--- src/rtl/hazard_pkg.sv ---
// Shared types and constants for the decode-stage hazard controller.
// Holds the FSM state type and register-address helpers.
package hazard_pkg;

  typedef enum logic {
    RUN,
    LU_STALL
  } hz_state_t;

  localparam int unsigned REG_ADDR_W = 5;
  localparam logic [REG_ADDR_W-1:0] REG_X0 = 5'd0;

endpackage

--- src/rtl/sat_counter.sv ---
// Saturating up-counter; holds at all-ones instead of wrapping.
// Ports: clk, rst_n (sync, active-low), inc, count.
module sat_counter #(
  parameter int unsigned CNT_W = 32
) (
  input  logic             clk,
  input  logic             rst_n,
  input  logic             inc,
  output logic [CNT_W-1:0] count
);

  logic [CNT_W-1:0] count_q;
  logic [CNT_W-1:0] count_d;

  always_comb begin
    count_d = count_q;
    if (inc && (count_q != '1)) begin
      count_d = count_q + 1'b1;
    end
  end

  always_ff @(posedge clk) begin
    if (!rst_n) begin
      count_q <= '0;
    end else begin
      count_q <= count_d;
    end
  end

  assign count = count_q;

endmodule

--- src/rtl/hazard_detection_unit.sv ---
// Load-use stall and mispredict flush control for the ID stage.
// In: ID sources, EX load/rd, mispredict. Out: kill mux, enables, flushes, perf counts.
module hazard_detection_unit
  import hazard_pkg::*;
#(
  parameter int unsigned LOAD_LAT = 1,
  parameter int unsigned CNT_W    = 32
) (
  input  logic                  clk,
  input  logic                  rst_n,
  input  logic [REG_ADDR_W-1:0] id_rs1,
  input  logic [REG_ADDR_W-1:0] id_rs2,
  input  logic                  id_rs1_used,
  input  logic                  id_rs2_used,
  input  logic                  ex_mem_read,
  input  logic [REG_ADDR_W-1:0] ex_rd,
  input  logic                  ex_mispredict,
  output logic                  stall_mux_Sel,
  output logic                  pc_wr_en,
  output logic                  if_id_wr_en,
  output logic                  if_id_flush,
  output logic                  id_ex_flush,
  output logic [CNT_W-1:0]      stall_count,
  output logic [CNT_W-1:0]      flush_count
);

  localparam logic [2:0] LAT_M1 = 3'(LOAD_LAT - 1);

  hz_state_t  state_q;
  hz_state_t  state_d;
  logic [2:0] rem_q;
  logic [2:0] rem_d;
  logic       lu_hit;
  logic       rs1_hit;
  logic       rs2_hit;

  assign rs1_hit = id_rs1_used && (id_rs1 == ex_rd);
  assign rs2_hit = id_rs2_used && (id_rs2 == ex_rd);
  assign lu_hit  = ex_mem_read && (ex_rd != REG_X0)
                && (rs1_hit || rs2_hit);

  always_comb begin
    state_d       = state_q;
    rem_d         = rem_q;
    stall_mux_Sel = 1'b0;
    pc_wr_en      = 1'b1;
    if_id_wr_en   = 1'b1;
    if_id_flush   = 1'b0;
    id_ex_flush   = 1'b0;
    if (!rst_n) begin
      state_d = RUN;
      rem_d   = '0;
    end else if (ex_mispredict) begin
      // Redirect wins over any stall, including one in progress.
      if_id_flush = 1'b1;
      id_ex_flush = 1'b1;
      state_d     = RUN;
      rem_d       = '0;
    end else begin
      unique case (state_q)
        RUN: begin
          if (lu_hit) begin
            stall_mux_Sel = 1'b1;
            pc_wr_en      = 1'b0;
            if_id_wr_en   = 1'b0;
            if (LOAD_LAT > 1) begin
              state_d = LU_STALL;
              rem_d   = LAT_M1;
            end
          end
        end
        LU_STALL: begin
          stall_mux_Sel = 1'b1;
          pc_wr_en      = 1'b0;
          if_id_wr_en   = 1'b0;
          rem_d         = rem_q - 1'b1;
          if (rem_q == 3'd1) begin
            state_d = RUN;
          end
        end
        default: begin
          state_d = RUN;
          rem_d   = '0;
        end
      endcase
    end
  end

  always_ff @(posedge clk) begin
    if (!rst_n) begin
      state_q <= RUN;
      rem_q   <= '0;
    end else begin
      state_q <= state_d;
      rem_q   <= rem_d;
    end
  end

  sat_counter #(
    .CNT_W(CNT_W)
  ) u_stall_cnt (
    .clk  (clk),
    .rst_n(rst_n),
    .inc  (stall_mux_Sel),
    .count(stall_count)
  );

  sat_counter #(
    .CNT_W(CNT_W)
  ) u_flush_cnt (
    .clk  (clk),
    .rst_n(rst_n),
    .inc  (if_id_flush),
    .count(flush_count)
  );

endmodule

--- config.mk ---
export PLATFORM = ihp-sg13g2
export DESIGN_NAME = hazard_detection_unit
export DESIGN_NICKNAME = d
export VERILOG_FILES = /design/src/rtl/hazard_pkg.sv /design/src/rtl/sat_counter.sv /design/src/rtl/hazard_detection_unit.sv
export SDC_FILE = /design/constraint.sdc
export NUM_CORES = 1
export LEC_CHECK = 0
export BUFFER_PORTS_ARGS = -buffer_cell sg13g2_buf_2
export CORE_MARGIN = 17
export CORE_UTILIZATION = 30
export CTS_BUF_LIST = sg13g2_buf_8 sg13g2_buf_16
export DETAILED_ROUTE_END_ITERATION = 12
export GPL_ROUTABILITY_DRIVEN = 0
export GPL_TIMING_DRIVEN = 0
export PLACE_DENSITY = 0.55
export SETUP_SLACK_MARGIN = 0.4
export SYNTH_ARGS = -nofsm -noshare
export SYNTH_HDL_FRONTEND = slang
export SYNTH_SLANG_ARGS = --single-unit
--- constraint.sdc ---
create_clock -name clk -period 2.3 [get_ports clk]
set_clock_uncertainty 0.2 [all_clocks]
set_input_delay 0.345 -clock clk [delete_from_list [all_inputs] [get_ports clk]]
set_output_delay 0.345 -clock clk [all_outputs]
set_load 0.02 [all_outputs]
---- Word level (Yosys, flattened, before mapping) ----
Index checks and enable logic that the tools add are counted.
storage, ports and cells
  register bits ........................... 68
  input port bits ......................... 21
  output and inout bits ................... 69
  word-level logic and storage cells ...... 35
cells by class
  add/sub/neg operators ................... 3
  eq/ne operators ......................... 5
  multiplexer cells ....................... 11
  bitwise operators ....................... 2
  reductions and logical operators ........ 10
operator list
  cell                                                  count
  adder 32 x 1 -> 32 bit (second input constant)        2
  inequality test 32 bit (second input constant)        2
  equality test 5 bit                                   2
  2-to-1 mux 1 bit                                      9
  logical AND 1 bit                                     6
  nonzero test 5 bit                                    1
  case mux 1 bit (2 select lines)                       2
  equality test 3 x 1 -> 1 bit (second input constant)  1
  OR reduction 3 bit                                    1
  subtractor 3 x 1 -> 3 bit (second input constant)     1
  NOT 1 bit                                             2
  OR reduction 2 bit                                    1
  logical OR 1 bit                                      1

---- Logic depth before layout (Yosys ltp) ----
Gate-level depths: netlist of run 1.
  depth in word-level cells ............... 9
  gate-level depth with buffers ........... 9
  depth with buffers taken out ............ 6

---- Modules after synthesis ----
Synthesis of run 1 repeated with hierarchy kept, for this count alone.
unflattened totals
  cell total of the unflattened synthesis .. 415
  area total of the unflattened synthesis .. 6827.5 um^2
by module, submodules not included
  module                 instances  cells an instance  area an instance (um^2)  seq. area each (um^2)
  sat_counter            2          187                3104.4                   1567.6
  hazard_detection_unit  1          41                 618.7                    196.0

---- Worst setup path before layout of run 1 ----
No wires, ideal clock.
  path kind ............................... input to output
  start ................................... in ex_rd[0]
  end ..................................... out pc_wr_en
  data arrival time ....................... 1220 ps
  data required time ...................... 1755 ps
  setup slack ............................. 535 ps
  stages on the path ...................... 6
  buffers on the path ..................... 1
  path through ............................ xor2_1 nor4_1 a22oi_1 o21ai_1 nand2_1 buf_1
between the ends
  longest elaborated chain between the ends .. 8
  elaborated cells between the ends (all ways) .. 12
  those cells by class .................... eq/ne (2); mux (4); reduce/logical (6)
ends and longest elaborated chain
  element                                        RTL line                                                  text
  from (decl)                                    hazard_detection_unit.sv:16                               input logic [REG_ADDR_W-1:0] ex_rd,
  equality test 5 bit, on equally long branches  hazard_detection_unit.sv:37, hazard_detection_unit.sv:38
  logical AND 1 bit, on equally long branches    hazard_detection_unit.sv:37, hazard_detection_unit.sv:38
  logical OR 1 bit                               hazard_detection_unit.sv:40                               && (rs1_hit || rs2_hit);
  logical AND 1 bit (*)                          hazard_detection_unit.sv:40
  2-to-1 mux 1 bit (*)                           -
  case mux 1 bit (2 select lines) (*)            -
  2-to-1 mux 1 bit (*) (2 in series)             -
  to (decl)                                      hazard_detection_unit.sv:19                               output logic pc_wr_en,
Every way passes the cells marked *; elsewhere a longest branch is shown, timed or not.

---- Worst setup path after layout of run 1 ----
  start ................................... in ex_rd[4]
  end ..................................... out pc_wr_en
between the ends
  longest elaborated chain between the ends .. 8
  elaborated cells between the ends (all ways) .. 12
  those cells by class .................... eq/ne (2); mux (4); reduce/logical (6)
ends and longest elaborated chain
  element                                        RTL line                                                  text
  equality test 5 bit, on equally long branches  hazard_detection_unit.sv:37, hazard_detection_unit.sv:38
  logical AND 1 bit, on equally long branches    hazard_detection_unit.sv:37, hazard_detection_unit.sv:38
  logical OR 1 bit                               hazard_detection_unit.sv:40
  logical AND 1 bit (*)                          hazard_detection_unit.sv:40
  2-to-1 mux 1 bit (*)                           hazard_detection_unit.sv:62                               if (lu_hit) begin
  case mux 1 bit (2 select lines) (*)            hazard_detection_unit.sv:60                               unique case (state_q)
  2-to-1 mux 1 bit (*)                           hazard_detection_unit.sv:53                               end else if (ex_mispredict) begin
  2-to-1 mux 1 bit (*)                           hazard_detection_unit.sv:50                               if (!rst_n) begin
Marks and branches as above.

==> results of run 1 <==
-- worst max-delay path, delay by kind of cell --
| kind | cells | cell delay (ns) |
|---|---|---|
| AOI/OAI and AO/OA | 2 | 0.20 |
| and+or+nand+nor | 2 | 0.28 |
| xor gates and xnor gates | 1 | 0.11 |
| buffers and inverters | 4 | 0.34 |
-- cell usage in the layout, fill, tap and decap left out, types with 6 or more instances in the layout --
cell       n
nand2_1   24
nor3_1    16
nand3_1   19
buf_4      6
or3_1     13
nor4_1    10
inv_1     29
mux2_1     9
nand4_1   27
buf_1     31
buf_16    20
a21oi_2   13
nor2_1    62
dfrbpq_2  10
dfrbpq_1  58
buf_2     94
xnor2_1   24
and2_1    20
and4_1    10
xor2_1    24
o21ai_1   17
tiehi     68
-- where the power goes --
| part | internal [W] | switching, W |
|---|---|---|
| clock network | 0.00105 | 0.000440 |
| logic | 0.0000389 | 0.0000606 |
| registers | 0.00161 | 0.00000286 |
| total | 0.00270 | 0.000503 |
-- worst max-delay path by stage --
| stage | from | to | slack, ns |
|---|---|---|---|
| 2_1_floorplan | ex_rd[0] | pc_wr_en | 0.54 |
| 3_3_place_gp | ex_rd[0] | pc_wr_en | 0.22 |
| 3_5_place_dp | u_stall_cnt.count[0] | u_stall_cnt.count[25] | -0.16 |
| 4_1_cts | u_stall_cnt.count[11] | u_stall_cnt.count[24] | 0.40 |
| 5_1_grt | ex_rd[4] | pc_wr_en | 0.35 |
| 6_report | ex_rd[4] | pc_wr_en | 0.47 |
-- kinds of logic (layout without fill, tap and decap cells) --
family	count (synthesis)	count (layout)	share of synthesized area [%]
and+or+nand+nor	228	228	30.08
DFF	68	68	46.13
AOI/OAI and AO/OA	39	39	6.155
xor gates and xnor gates	48	48	9.648
muxes	9	9	2.261
other	1	68	0.1005
buffers and inverters	44	185	5.628
-- metal layers --
metal   up-vias  share of wire (%)  track usage (%)  routed length, um
Metal1     1905                  -                -                  -
Metal2     1558                 54            14.95               8756
Metal3       23                 45            9.992               7267
Metal4        2               0.58                0                 94
Metal5        -             0.0062                0                  1
-- timing repair --
action | 4_1_cts | 5_1_grt
endpoints found under the setup margin | 23 | 29
gates resized for setup | 8 | 25
setup buffers | 4 | 4
pin swaps | 2 | 14
-- cell type report --
cell class | count | area [sq um] | share of cell area (%)
inverter | 17 | 92.53 | 0.9533
clock buffer | 17 | 749.3 | 7.720
clock inverter | 12 | 65.32 | 0.6729
tie | 68 | 493.5 | 5.084
sequential | 68 | 3349 | 34.50
buffer | 27 | 315.7 | 3.252
timing repair buffer | 112 | 1125 | 11.59
multi-input combinational | 324 | 3516 | 36.22
-- registers in the layout, summed over array words and instances (netlist names) --
name,flops
u_flush_cnt.count,32
u_stall_cnt.count,32
rem_q,3
state_q,1
-- through the flow --
stage | utilization [%] | cell area (sq um) | setup slack [ns] | instances
detailed placement | 36.89 | 8622 | -0.1627 | 608
CTS | 40.68 | 9506 | 0.4045 | 641
global route | 41.54 | 9707 | 0.3506 | 645
finish | 41.54 | 9707 | 0.4719 | 645
floorplan | - | 7708 | 0.5350 | 504
global placement | 36.40 | 8506 | 0.2188 | 592
==> metrics.md, run 1 <==
| Metric | Value |
|---|---|
| Antenna diode count | 0 |
| Initial DRC Count | 143 |
| H-tree Lvls | 4 |
| Initial core utilization | 30.90% |
| WHS | 0.1183 ns |
| Pwr dens | 330.1 mW/mm^2 |
| Cell mode on critical path | buf_2 |
| Worst path slowest cell | nor4_2 |
| Run status | finished, violations left |
| Congestion Overflow GR | 0 |
| Synth-to-layout area growth | 34.42% |
| Req. time, crit path | 1.75 ns |
| Max Clk Rate | 0.5470 GHz |
| Startpoint Class | input pin |
| Max-fanout violation count | 1 |
| Core Region | 0.02337 sq mm |
| Vias per cell | 5.408 |
| Worst Tran Pin Value | 0.3659 ns |
| Final Power | 0.003204 W |
| Synthesis warning total | 1 |
| CP endpoint kind | output pin |
| Most used DFF post-synth | dfrbpq_1 |
| Vias | 3488 |
| Largest net degree at the start of global routing | 17 |
| Slowest stage delay, CP | 0.20 ns |
| Port Buffers | 88 |
| CTS buffer count | 17 |
| Synth top area cells | dfrbpq_1 (46%), nor2_1 (6.2%), xnor2_1 (4.8%), xor2_1 (4.8%), nand4_1 (4.1%) |
| Post-Synthesis Cell Area | 0.007221 sq mm |
| Failing checks | max-fanout violations |
| Setup violations, final | 0 |
| R2r startpoint | u_flush_cnt.count[16] |
| Top cells by count, synth | dfrbpq_1 (68), nor2_1 (62), nand4_1 (27), nand2_1 (25) |
| Hold Crit Endpoint | rem_q[2] |
| Tapcells | 0 |
| R2R Setup Slk | 0.49 ns |
| Sum Neg Setup Slack | 0 ns |
| Share of layout cells above drive strength 1 | 24.65% |
| Min-delay src | rem_q[2] |
| Min Tclk post-route | 1.828 ns |
| Most common cell in the synthesized netlist | dfrbpq_1 |
| Worst Hold Depth | 2 |
| Flops & latches, synth | 68 |
| Worst relative slew slack | 85.41% |
| Final period utilization | 79.48% |
| Row count | 40 |
| Die area | 0.03578 sq mm |
| WL/cell | 24.99 um |
| Seq/Total Area, Yosys | 46.13% |
| First-pass GRT wire length | 24.69 mm |
| RSZ-0062 raised after global routing | yes |
| CTS Sinks | 68 |
| CTS tree | built |
| First-pass iteration count of the detailed router | 4 |
| Unique cell type count in the Yosys netlist | 34 |
| I/O pin total | 90 |
| Avg Synthesized Cell Area | 16.52 sq um |
| Max Transition Viols Final | 0 |
| Worst Hold Class | reg2reg |
| Fillers | 1467 |
| Total GRT Usage | 6.099% |
| Final WL | 16.12 mm |
| R2R cell count | 10 |
| Nets | 656 |
| Final Hold Viols | 0 |
| Post-Synthesis Cells | 437 |
| Worst setup path category | in2out |
| CTS root buf | buf_8 |
| Crit-path cells | buf_16 > xor2_1 > nor4_2 > a22oi_1 > o21ai_1 > buf_2 > nand2_2 > buf_2 > buf_8 |
| DP HPWL | 12.50 mm |
| Initial antenna violation count | 0 |
| VDD IR max | 4381 uV |
| Max cap viols | 0 |
| # DRC | 0 |
| Clock latency on the worst-skew pair | 0.29 ns |
| Vias in the first global route | 3603 |
| Die Ht | 189.2 um |
| Final ANT Viol Nets | 0 |
| Cell taking the most area after synthesis | dfrbpq_1 |
| CTS max path bufs | 2 |
| R2r endpoint | u_flush_cnt.count[15] |
| Static leakage | 903.2 nW |
| Worst Path Max Fanout | 3 |
| Clock transition at the registers of the reported paths | 0.03 ns |
| Area share of the largest cell type after synthesis | 46.13% |
| CTS Hold Bufs | 0 |
| Die Span X | 189.2 um |
| Worst EP arrival | 1.28 ns |
(Power assumes the default switching activity.)
==> run 2: changes to the inputs <==
- clock period: 2.3 -> 1.9 ns (I/O delays scaled with it)
==> metrics.md, run 2 (synthesized netlist as in run 1, its figures left out) <==
| Metric | Value |
|---|---|
| Sequential Area | 0.003395 sq mm (was 0.003349 sq mm) |
| Min Tclk post-route | 1.700 ns |
| Placed cell area | 0.008722 sq mm (was 0.008622 sq mm) |
| Crit-path cells | nand4_1 > or2_1 > buf_8 > nor4_2 > buf_1 > buf_2 > buf_2 > buf_8 > nor4_2 > xnor2_1 > nor2_1 (was buf_16 > xor2_1 > nor4_2 > a22oi_1 > o21ai_1 > buf_2 > nand2_2 > buf_2 > buf_8) |
| Worst relative slew slack | 90.70% (was 85.41%) |
| R2r endpoint | u_stall_cnt.count[8] (was u_flush_cnt.count[15]) |
| Initial DRC Count | 152 (was 143) |
| Congestion Overflow GR | 0 (unchanged) |
| Die Span X | 189.2 um (unchanged) |
| CTS max path bufs | 2 (unchanged) |
| Final Instance Area | 0.01104 sq mm (was 0.009707 sq mm) |
| Fillers | 1396 (was 1467) |
| Final Hold Viols | 0 (unchanged) |
| Startpoint Class | flip-flop (was input pin) |
| # DRC | 0 (unchanged) |
| Vias | 3880 (was 3488) |
| Sum Neg Setup Slack | 0 ns (unchanged) |
| Nets | 741 (was 656) |
| R2R Setup Slk | 0.20 ns (was 0.49 ns) |
| CTS Hold Bufs | 0 (unchanged) |
| Clock latency on the worst-skew pair | 0.30 ns (was 0.29 ns) |
| First-pass iteration count of the detailed router | 4 (unchanged) |
| Worst Path Buf+Inv | 5 (was 4) |
| Final WS setup | 0.1996 ns (was 0.4719 ns) |
| Die area | 0.03578 sq mm (unchanged) |
| WHS | 0.06879 ns (was 0.1183 ns) |
| CP delay by family, top | simple AND/OR/NAND/NOR gates (was buffers and inverters) |
| Multi-input gate area | 0.003725 sq mm (was 0.003516 sq mm) |
| Critical path depth | 11 (was 9) |
| Failing checks | max-fanout violations (unchanged) |
| Worst setup path category | reg2reg (was in2out) |
| Length of routed Metal3 wiring | 7.570 mm (was 7.267 mm) |
| Vias in the first global route | 3873 (was 3603) |
| Req. time, crit path | 1.86 ns (was 1.75 ns) |
| Pwr dens | 353.7 mW/mm^2 (was 330.1 mW/mm^2) |
| Initial core utilization | 30.90% (unchanged) |
| Crit path from | u_stall_cnt.count[11] (was ex_rd[4]) |
| Worst Hold Class | in2reg (was reg2reg) |
| H-tree Lvls | 4 (unchanged) |
| Max Transition Viols Final | 0 (unchanged) |
| Static leakage | 842.6 nW (was 903.2 nW) |
| Max Clk Rate | 0.5881 GHz |
| CTS buffer count | 17 (unchanged) |
| CTS Sinks | 68 (unchanged) |
| First-pass GRT wire length | 26.99 mm (was 24.69 mm) |
| Final WL | 17.82 mm (was 16.12 mm) |
| Final ANT Viol Nets | 0 (unchanged) |
| Tapcells | 0 (unchanged) |
| DP HPWL | 12.59 mm (was 12.50 mm) |
| Final period utilization | 89.49% |
| Most common cell after layout, fill and taps aside | buf_2 (unchanged) |
| Wl on Metal2 | 9.610 mm (was 8.756 mm) |
| Max-fanout violation count | 1 (unchanged) |
| Total GRT Usage | 6.694% (was 6.099%) |
| Clock transition at the registers of the reported paths | 0.03 ns (about the same) |
| Core Region | 0.02337 sq mm (unchanged) |
| VDD IR max | 12060 uV (was 4381 uV) |
| Commonest cells after routing, fill and taps aside | buf_2 (109), buf_1 (81), tiehi (68), nor2_1 (58), dfrbpq_2 (35) (was buf_2 (94), tiehi (68), nor2_1 (62), dfrbpq_1 (58), buf_1 (31)) |
| CTS root buf | buf_8 (unchanged) |
| CTS tree | built (unchanged) |
| WL/cell | 24.32 um (was 24.99 um) |
| I/O pin total | 90 (unchanged) |
| Vias per cell | 5.293 (was 5.408) |
| Final Power | 0.003904 W (was 0.003204 W) |
| Slowest stage delay, CP | 0.19 ns (was 0.20 ns) |
| Worst path slowest cell | dfrbpq_2 (was nor4_2) |
| R2R cell count | 11 (was 10) |
| Worst EP arrival | 1.66 ns (was 1.28 ns) |
| Setup crit end | u_stall_cnt.count[8] (was pc_wr_en) |
| Share of layout cells above drive strength 1 | 34.11% (was 24.65%) |
| R2r startpoint | u_stall_cnt.count[11] (was u_flush_cnt.count[16]) |
| Setup violations, final | 0 (unchanged) |
| Port Buffers | 88 (unchanged) |
| CP endpoint kind | flip-flop (was output pin) |
| Worst Tran Pin Value | 0.2333 ns (was 0.3659 ns) |
| Largest net degree at the start of global routing | 17 (unchanged) |
| Antenna diode count | 0 (unchanged) |
| Max cap viols | 0 (unchanged) |
| Initial antenna violation count | 0 (unchanged) |
| Worst Path Max Fanout | 5 (was 3) |
| Run status | finished, violations left (unchanged) |
| Metal4 Routed Length | 643 um (was 94 um) |
| Row count | 40 (unchanged) |
| Die Ht | 189.2 um (unchanged) |
| Pre-CTS WS | -0.5087 ns (was -0.1627 ns) |
| RSZ-0062 raised after global routing | yes (unchanged) |
| Synth-to-layout area growth | 52.84% (was 34.42%) |
[run 2: worst min path at each step]
stage | startpoint | endpoint | cells after the start
floorplan | rem_q[2] | rem_q[2] | 2
global placement | u_flush_cnt.count[31] | u_flush_cnt.count[31] | 2
detailed placement | u_flush_cnt.count[22] | u_flush_cnt.count[22] | 2
CTS | rst_n | u_stall_cnt.count[26] | 3
global route | rst_n | u_stall_cnt.count[26] | 3
finish | rst_n | u_stall_cnt.count[26] | 3
[run 2: report_power, final]
group / total [W] / internal (W) / switching, W
clock: 0.00182 / 0.00128 / 0.000540
sequential: 0.00195 / 0.00195 / 0.00000117
combinational: 0.000132 / 0.0000527 / 0.0000790
total: 0.00390 / 0.00328 / 0.000620
[run 2: layer usage]
metal	global-route usage, %	up-vias	share of wire, %
Metal2	16.82	1715	54
Metal4	0.1246	0	3.6
Metal1	-	2083	-
Metal5	0	-	0
Metal3	10.56	82	42
[run 2: repair_timing]
item / in CTS / in global routing
endpoints found under the setup margin: 68 / 67
setup buffers: 66 / 27
gates resized for setup: 81 / 38
endpoints found under the hold margin: 0 / 0
pin swaps: 60 / 59
[run 2: through the flow]
| stage | util, % | cells |
|---|---|---|
| CTS | 45.33 | 706 |
| detailed placement | 37.32 | 608 |
| global route | 47.23 | 733 |
| floorplan | - | 504 |
| finish | 47.23 | 733 |
| global placement | 36.82 | 592 |
[run 2: cell type report]
cell class | count | area share (%)
clock inverter | 15 | 0.7398
inverter | 17 | 0.8877
buffer | 27 | 3.797
multi-input combinational | 324 | 33.75
sequential | 68 | 30.76
timing repair buffer | 197 | 18.81
tie | 68 | 4.471
clock buffer | 17 | 6.789
[run 2: worst reg2reg max path, stage delays in order (launching register included)]
cell and delay, ns:
dfrbpq_2 0.19, nand4_1 0.17, or2_1 0.16, buf_8 0.09, nor4_2 0.17, buf_1 0.10, buf_2 0.08, buf_2 0.08
buf_8 0.08, nor4_2 0.04, xnor2_1 0.11, nor2_1 0.08
==> run 3: changes to the inputs <==
- ABC_AREA: default -> 1
- PLACE_DENSITY: 0.55 -> 0.54
==> metrics.md, run 3 <==
| Metric | Value |
|---|---|
| Die Span X | 193.4 um (was 189.2 um) |
| Final Hold Viols | 0 (unchanged) |
| Nets | 970 (was 741) |
| Flops & latches, synth | 68 (unchanged) |
| Synth top area cells | dfrbpq_1 (44%), nand3_1 (8.7%), nand2_1 (6.9%), xnor2_1 (5.5%), a21oi_1 (5.1%) (was dfrbpq_1 (46%), nor2_1 (6.2%), xnor2_1 (4.8%), xor2_1 (4.8%), nand4_1 (4.1%)) |
| H-tree Lvls | 4 (unchanged) |
| Initial antenna violation count | 0 (unchanged) |
| Synth-to-layout area growth | 69.29% (was 52.84%) |
| CTS Sinks | 68 (unchanged) |
| Share of layout cells above drive strength 1 | 34.41% (was 34.11%) |
| Setup violations, final | 64 (was 0) |
| Core Region | 0.02462 sq mm (was 0.02337 sq mm) |
| CTS buffer count | 17 (unchanged) |
| Run status | finished, violations left (unchanged) |
| Final Power | 0.003947 W (was 0.003904 W) |
| Clock latency on the worst-skew pair | 0.30 ns (about the same) |
| Antenna diode count | 0 (unchanged) |
| Worst path slowest cell | dfrbpq_2 (unchanged) |
| I/O pin total | 90 (unchanged) |
| R2R cell count | 37 (was 11) |
| Worst Path Max Fanout | 2 (was 5) |
| First-pass GRT wire length | 32.39 mm (was 26.99 mm) |
| Max cap viols | 0 (unchanged) |
| Final period utilization | 170.0% (was 89.49%) |
| Largest net degree at the start of global routing | 17 (unchanged) |
| Cell mode on critical path | buf_1 |
| Metal4 Routed Length | 1.285 mm (was 643 um) |
| Failing checks | max-fanout violations, negative setup slack (was max-fanout violations) |
| Initial core utilization | 30.96% (was 30.90%) |
| Vias per cell | 5.095 (was 5.293) |
| Commonest cells after routing, fill and taps aside | buf_1 (189), buf_2 (136), nand3_1 (73), tiehi (68), dfrbpq_1 (61) (was buf_2 (109), buf_1 (81), tiehi (68), nor2_1 (58), dfrbpq_2 (35)) |
| Non-filler instance count after layout | 962 (was 733) |
| Startpoint Class | flip-flop (unchanged) |
| First-pass iteration count of the detailed router | 4 (unchanged) |
| Req. time, crit path | 1.87 ns (was 1.86 ns) |
| # DRC | 0 (unchanged) |
| Slowest stage delay, CP | 0.19 ns (about the same) |
| Max Transition Viols Final | 0 (unchanged) |
| Max Used Layer | Metal5 (was Metal4) |
| Min Tclk post-route | 3.231 ns (was 1.700 ns) |
| Final ANT Viol Nets | 0 (unchanged) |
| Top cells by count, synth | nand3_1 (73), nand2_1 (72), dfrbpq_1 (68), inv_1 (49) (was dfrbpq_1 (68), nor2_1 (62), nand4_1 (27), nand2_1 (25)) |
| Post-Place Cells | 703 (was 608) |
| Worst relative slew slack | 88.69% (was 90.70%) |
| Vias | 4901 (was 3880) |
| Cell taking the most area after synthesis | dfrbpq_1 (unchanged) |
| Row count | 41 (was 40) |
| Total GRT Usage | 7.604% (was 6.694%) |
| CP endpoint kind | flip-flop (unchanged) |
| Tapcells | 0 (unchanged) |
| Synthesis warning total | 1 (unchanged) |
| Die Ht | 193.4 um (was 189.2 um) |
| Most common cell in the synthesized netlist | nand3_1 (was dfrbpq_1) |
| RSZ-0062 raised after global routing | yes (unchanged) |
| Port Buffers | 89 (was 88) |
| VDD IR max | 10890 uV (was 12060 uV) |
| Area share of the largest cell type after synthesis | 43.70% (was 46.13%) |
| Die area | 0.03740 sq mm (was 0.03578 sq mm) |
| Worst Tran Pin Value | 0.2835 ns (was 0.2333 ns) |
| Final WS setup | -1.331 ns (was 0.1996 ns) |
| Wl on Metal2 | 11.81 mm (was 9.610 mm) |
| Worst Hold Class | in2reg (unchanged) |
| Most common cell after layout, fill and taps aside | buf_1 (was buf_2) |
| Final WL | 21.29 mm (was 17.82 mm) |
| Seq/Total Area, Yosys | 43.70% (was 46.13%) |
| Length of routed Metal3 wiring | 8.179 mm (was 7.570 mm) |
| Vias in the first global route | 5020 (was 3873) |
| Congestion Overflow GR | 0 (unchanged) |
| Clock transition at the registers of the reported paths | 0.03 ns (about the same) |
| CTS root buf | buf_8 (unchanged) |
| WL/cell | 22.13 um (was 24.32 um) |
| Worst setup path category | reg2reg (unchanged) |
| Max Clk Rate | 0.3095 GHz (was 0.5881 GHz) |
| Post-Synthesis Cells | 524 (was 437) |
| CTS tree | built (unchanged) |
| Most used DFF post-synth | dfrbpq_1 (unchanged) |
| Pwr dens | 305.9 mW/mm^2 (was 353.7 mW/mm^2) |
| Initial DRC Count | 225 (was 152) |
| DP HPWL | 12.82 mm (was 12.59 mm) |
| Unique cell type count in the Yosys netlist | 27 (was 34) |
| Static leakage | 818.0 nW (was 842.6 nW) |
| Worst Hold Depth | 4 (was 3) |
| Worst EP arrival | 3.20 ns (was 1.66 ns) |
| Avg Synthesized Cell Area | 14.55 sq um (was 16.52 sq um) |
| Post-Synthesis Cell Area | 0.007622 sq mm (was 0.007221 sq mm) |
| Max-fanout violation count | 1 (unchanged) |
| CTS max path bufs | 2 (unchanged) |
## run 3: cell families (layout without fill, tap and decap cells)
logic type / count (synthesis) / after routing / synth area share [%]
flip-flops: 68 / 68 / 43.70
buffers and inverters: 76 / 447 / 7.760
XOR/XNOR: 44 / 44 / 8.379
other: 1 / 68 / 0.09522
AND/OR/NAND/NOR: 264 / 264 / 30.14
AO/OA/AOI/OAI: 71 / 71 / 9.925
## run 3: per-layer routing
| metal | vias to the layer above | global-route usage (%) |
|---|---|---|
| Metal5 | - | 0 |
| Metal4 | 3 | 0.7611 |
| Metal3 | 170 | 10.79 |
| Metal2 | 2152 | 19.95 |
| Metal1 | 2576 | - |
## run 3: final timing paths
path                                           start                    to  slack (ns)
worst max-delay path            u_stall_cnt.count[0]  u_stall_cnt.count[3]       -1.33
worst min-delay path                           rst_n  u_flush_cnt.count[9]        0.03
worst max register to register  u_stall_cnt.count[0]  u_stall_cnt.count[3]       -1.33
worst min register to register              rem_q[2]              rem_q[2]        0.10
## run 3: worst max-delay path, delay by kind of cell (launching register included)
kind,cells,cell delay [ns]
AOI/OAI and AO/OA,1,0.10
and+or+nand+nor,2,0.22
buffers and inverters,33,2.30
DFF,1,0.19
xor gates and xnor gates,1,0.07
## run 3: timing repair
action	in CTS	in global routing
setup buffers	211	15
setup endpoints to repair	69	68
hold buffers	1	0
gates resized for setup	130	55
gates cloned	0	0
endpoints found under the hold margin	1	0
pin swaps	51	21
## run 3: stage by stage
step	area (sq um)	setup WS (ns)	setup TNS, ns	hold WS, ns	util (%)
after floorplan	8292	-0.7879	-38.67	0.06186	-
after global placement	9099	-1.114	-62.09	0.07766	36.95
after detailed placement	9266	-1.722	-81.47	0.08586	37.63
after CTS	12600	-0.8422	-39.93	0.02190	51.19
after global routing	12900	-1.441	-62.34	0.004727	52.41
final	12900	-1.331	-48.86	0.02800	52.41
## run 3: power by group
| part | internal [W] | total (W) | switching [W] |
|---|---|---|---|
| Combinational | 0.0000697 | 0.000159 | 0.0000889 |
| Sequential | 0.00194 | 0.00195 | 0.00000220 |
| Clock | 0.00128 | 0.00184 | 0.000559 |
| Total | 0.00330 | 0.00395 | 0.000650 |
## run 3: cell type report
type	count	area (sq um)
buffer	27	504.4
fill	1425	11720
sequential	68	3344
multi-input combinational	379	4039
clock inverter	15	81.65
tie	68	493.5
clock buffer	17	749.3
inverter	49	288.5
timing repair buffer	339	3404
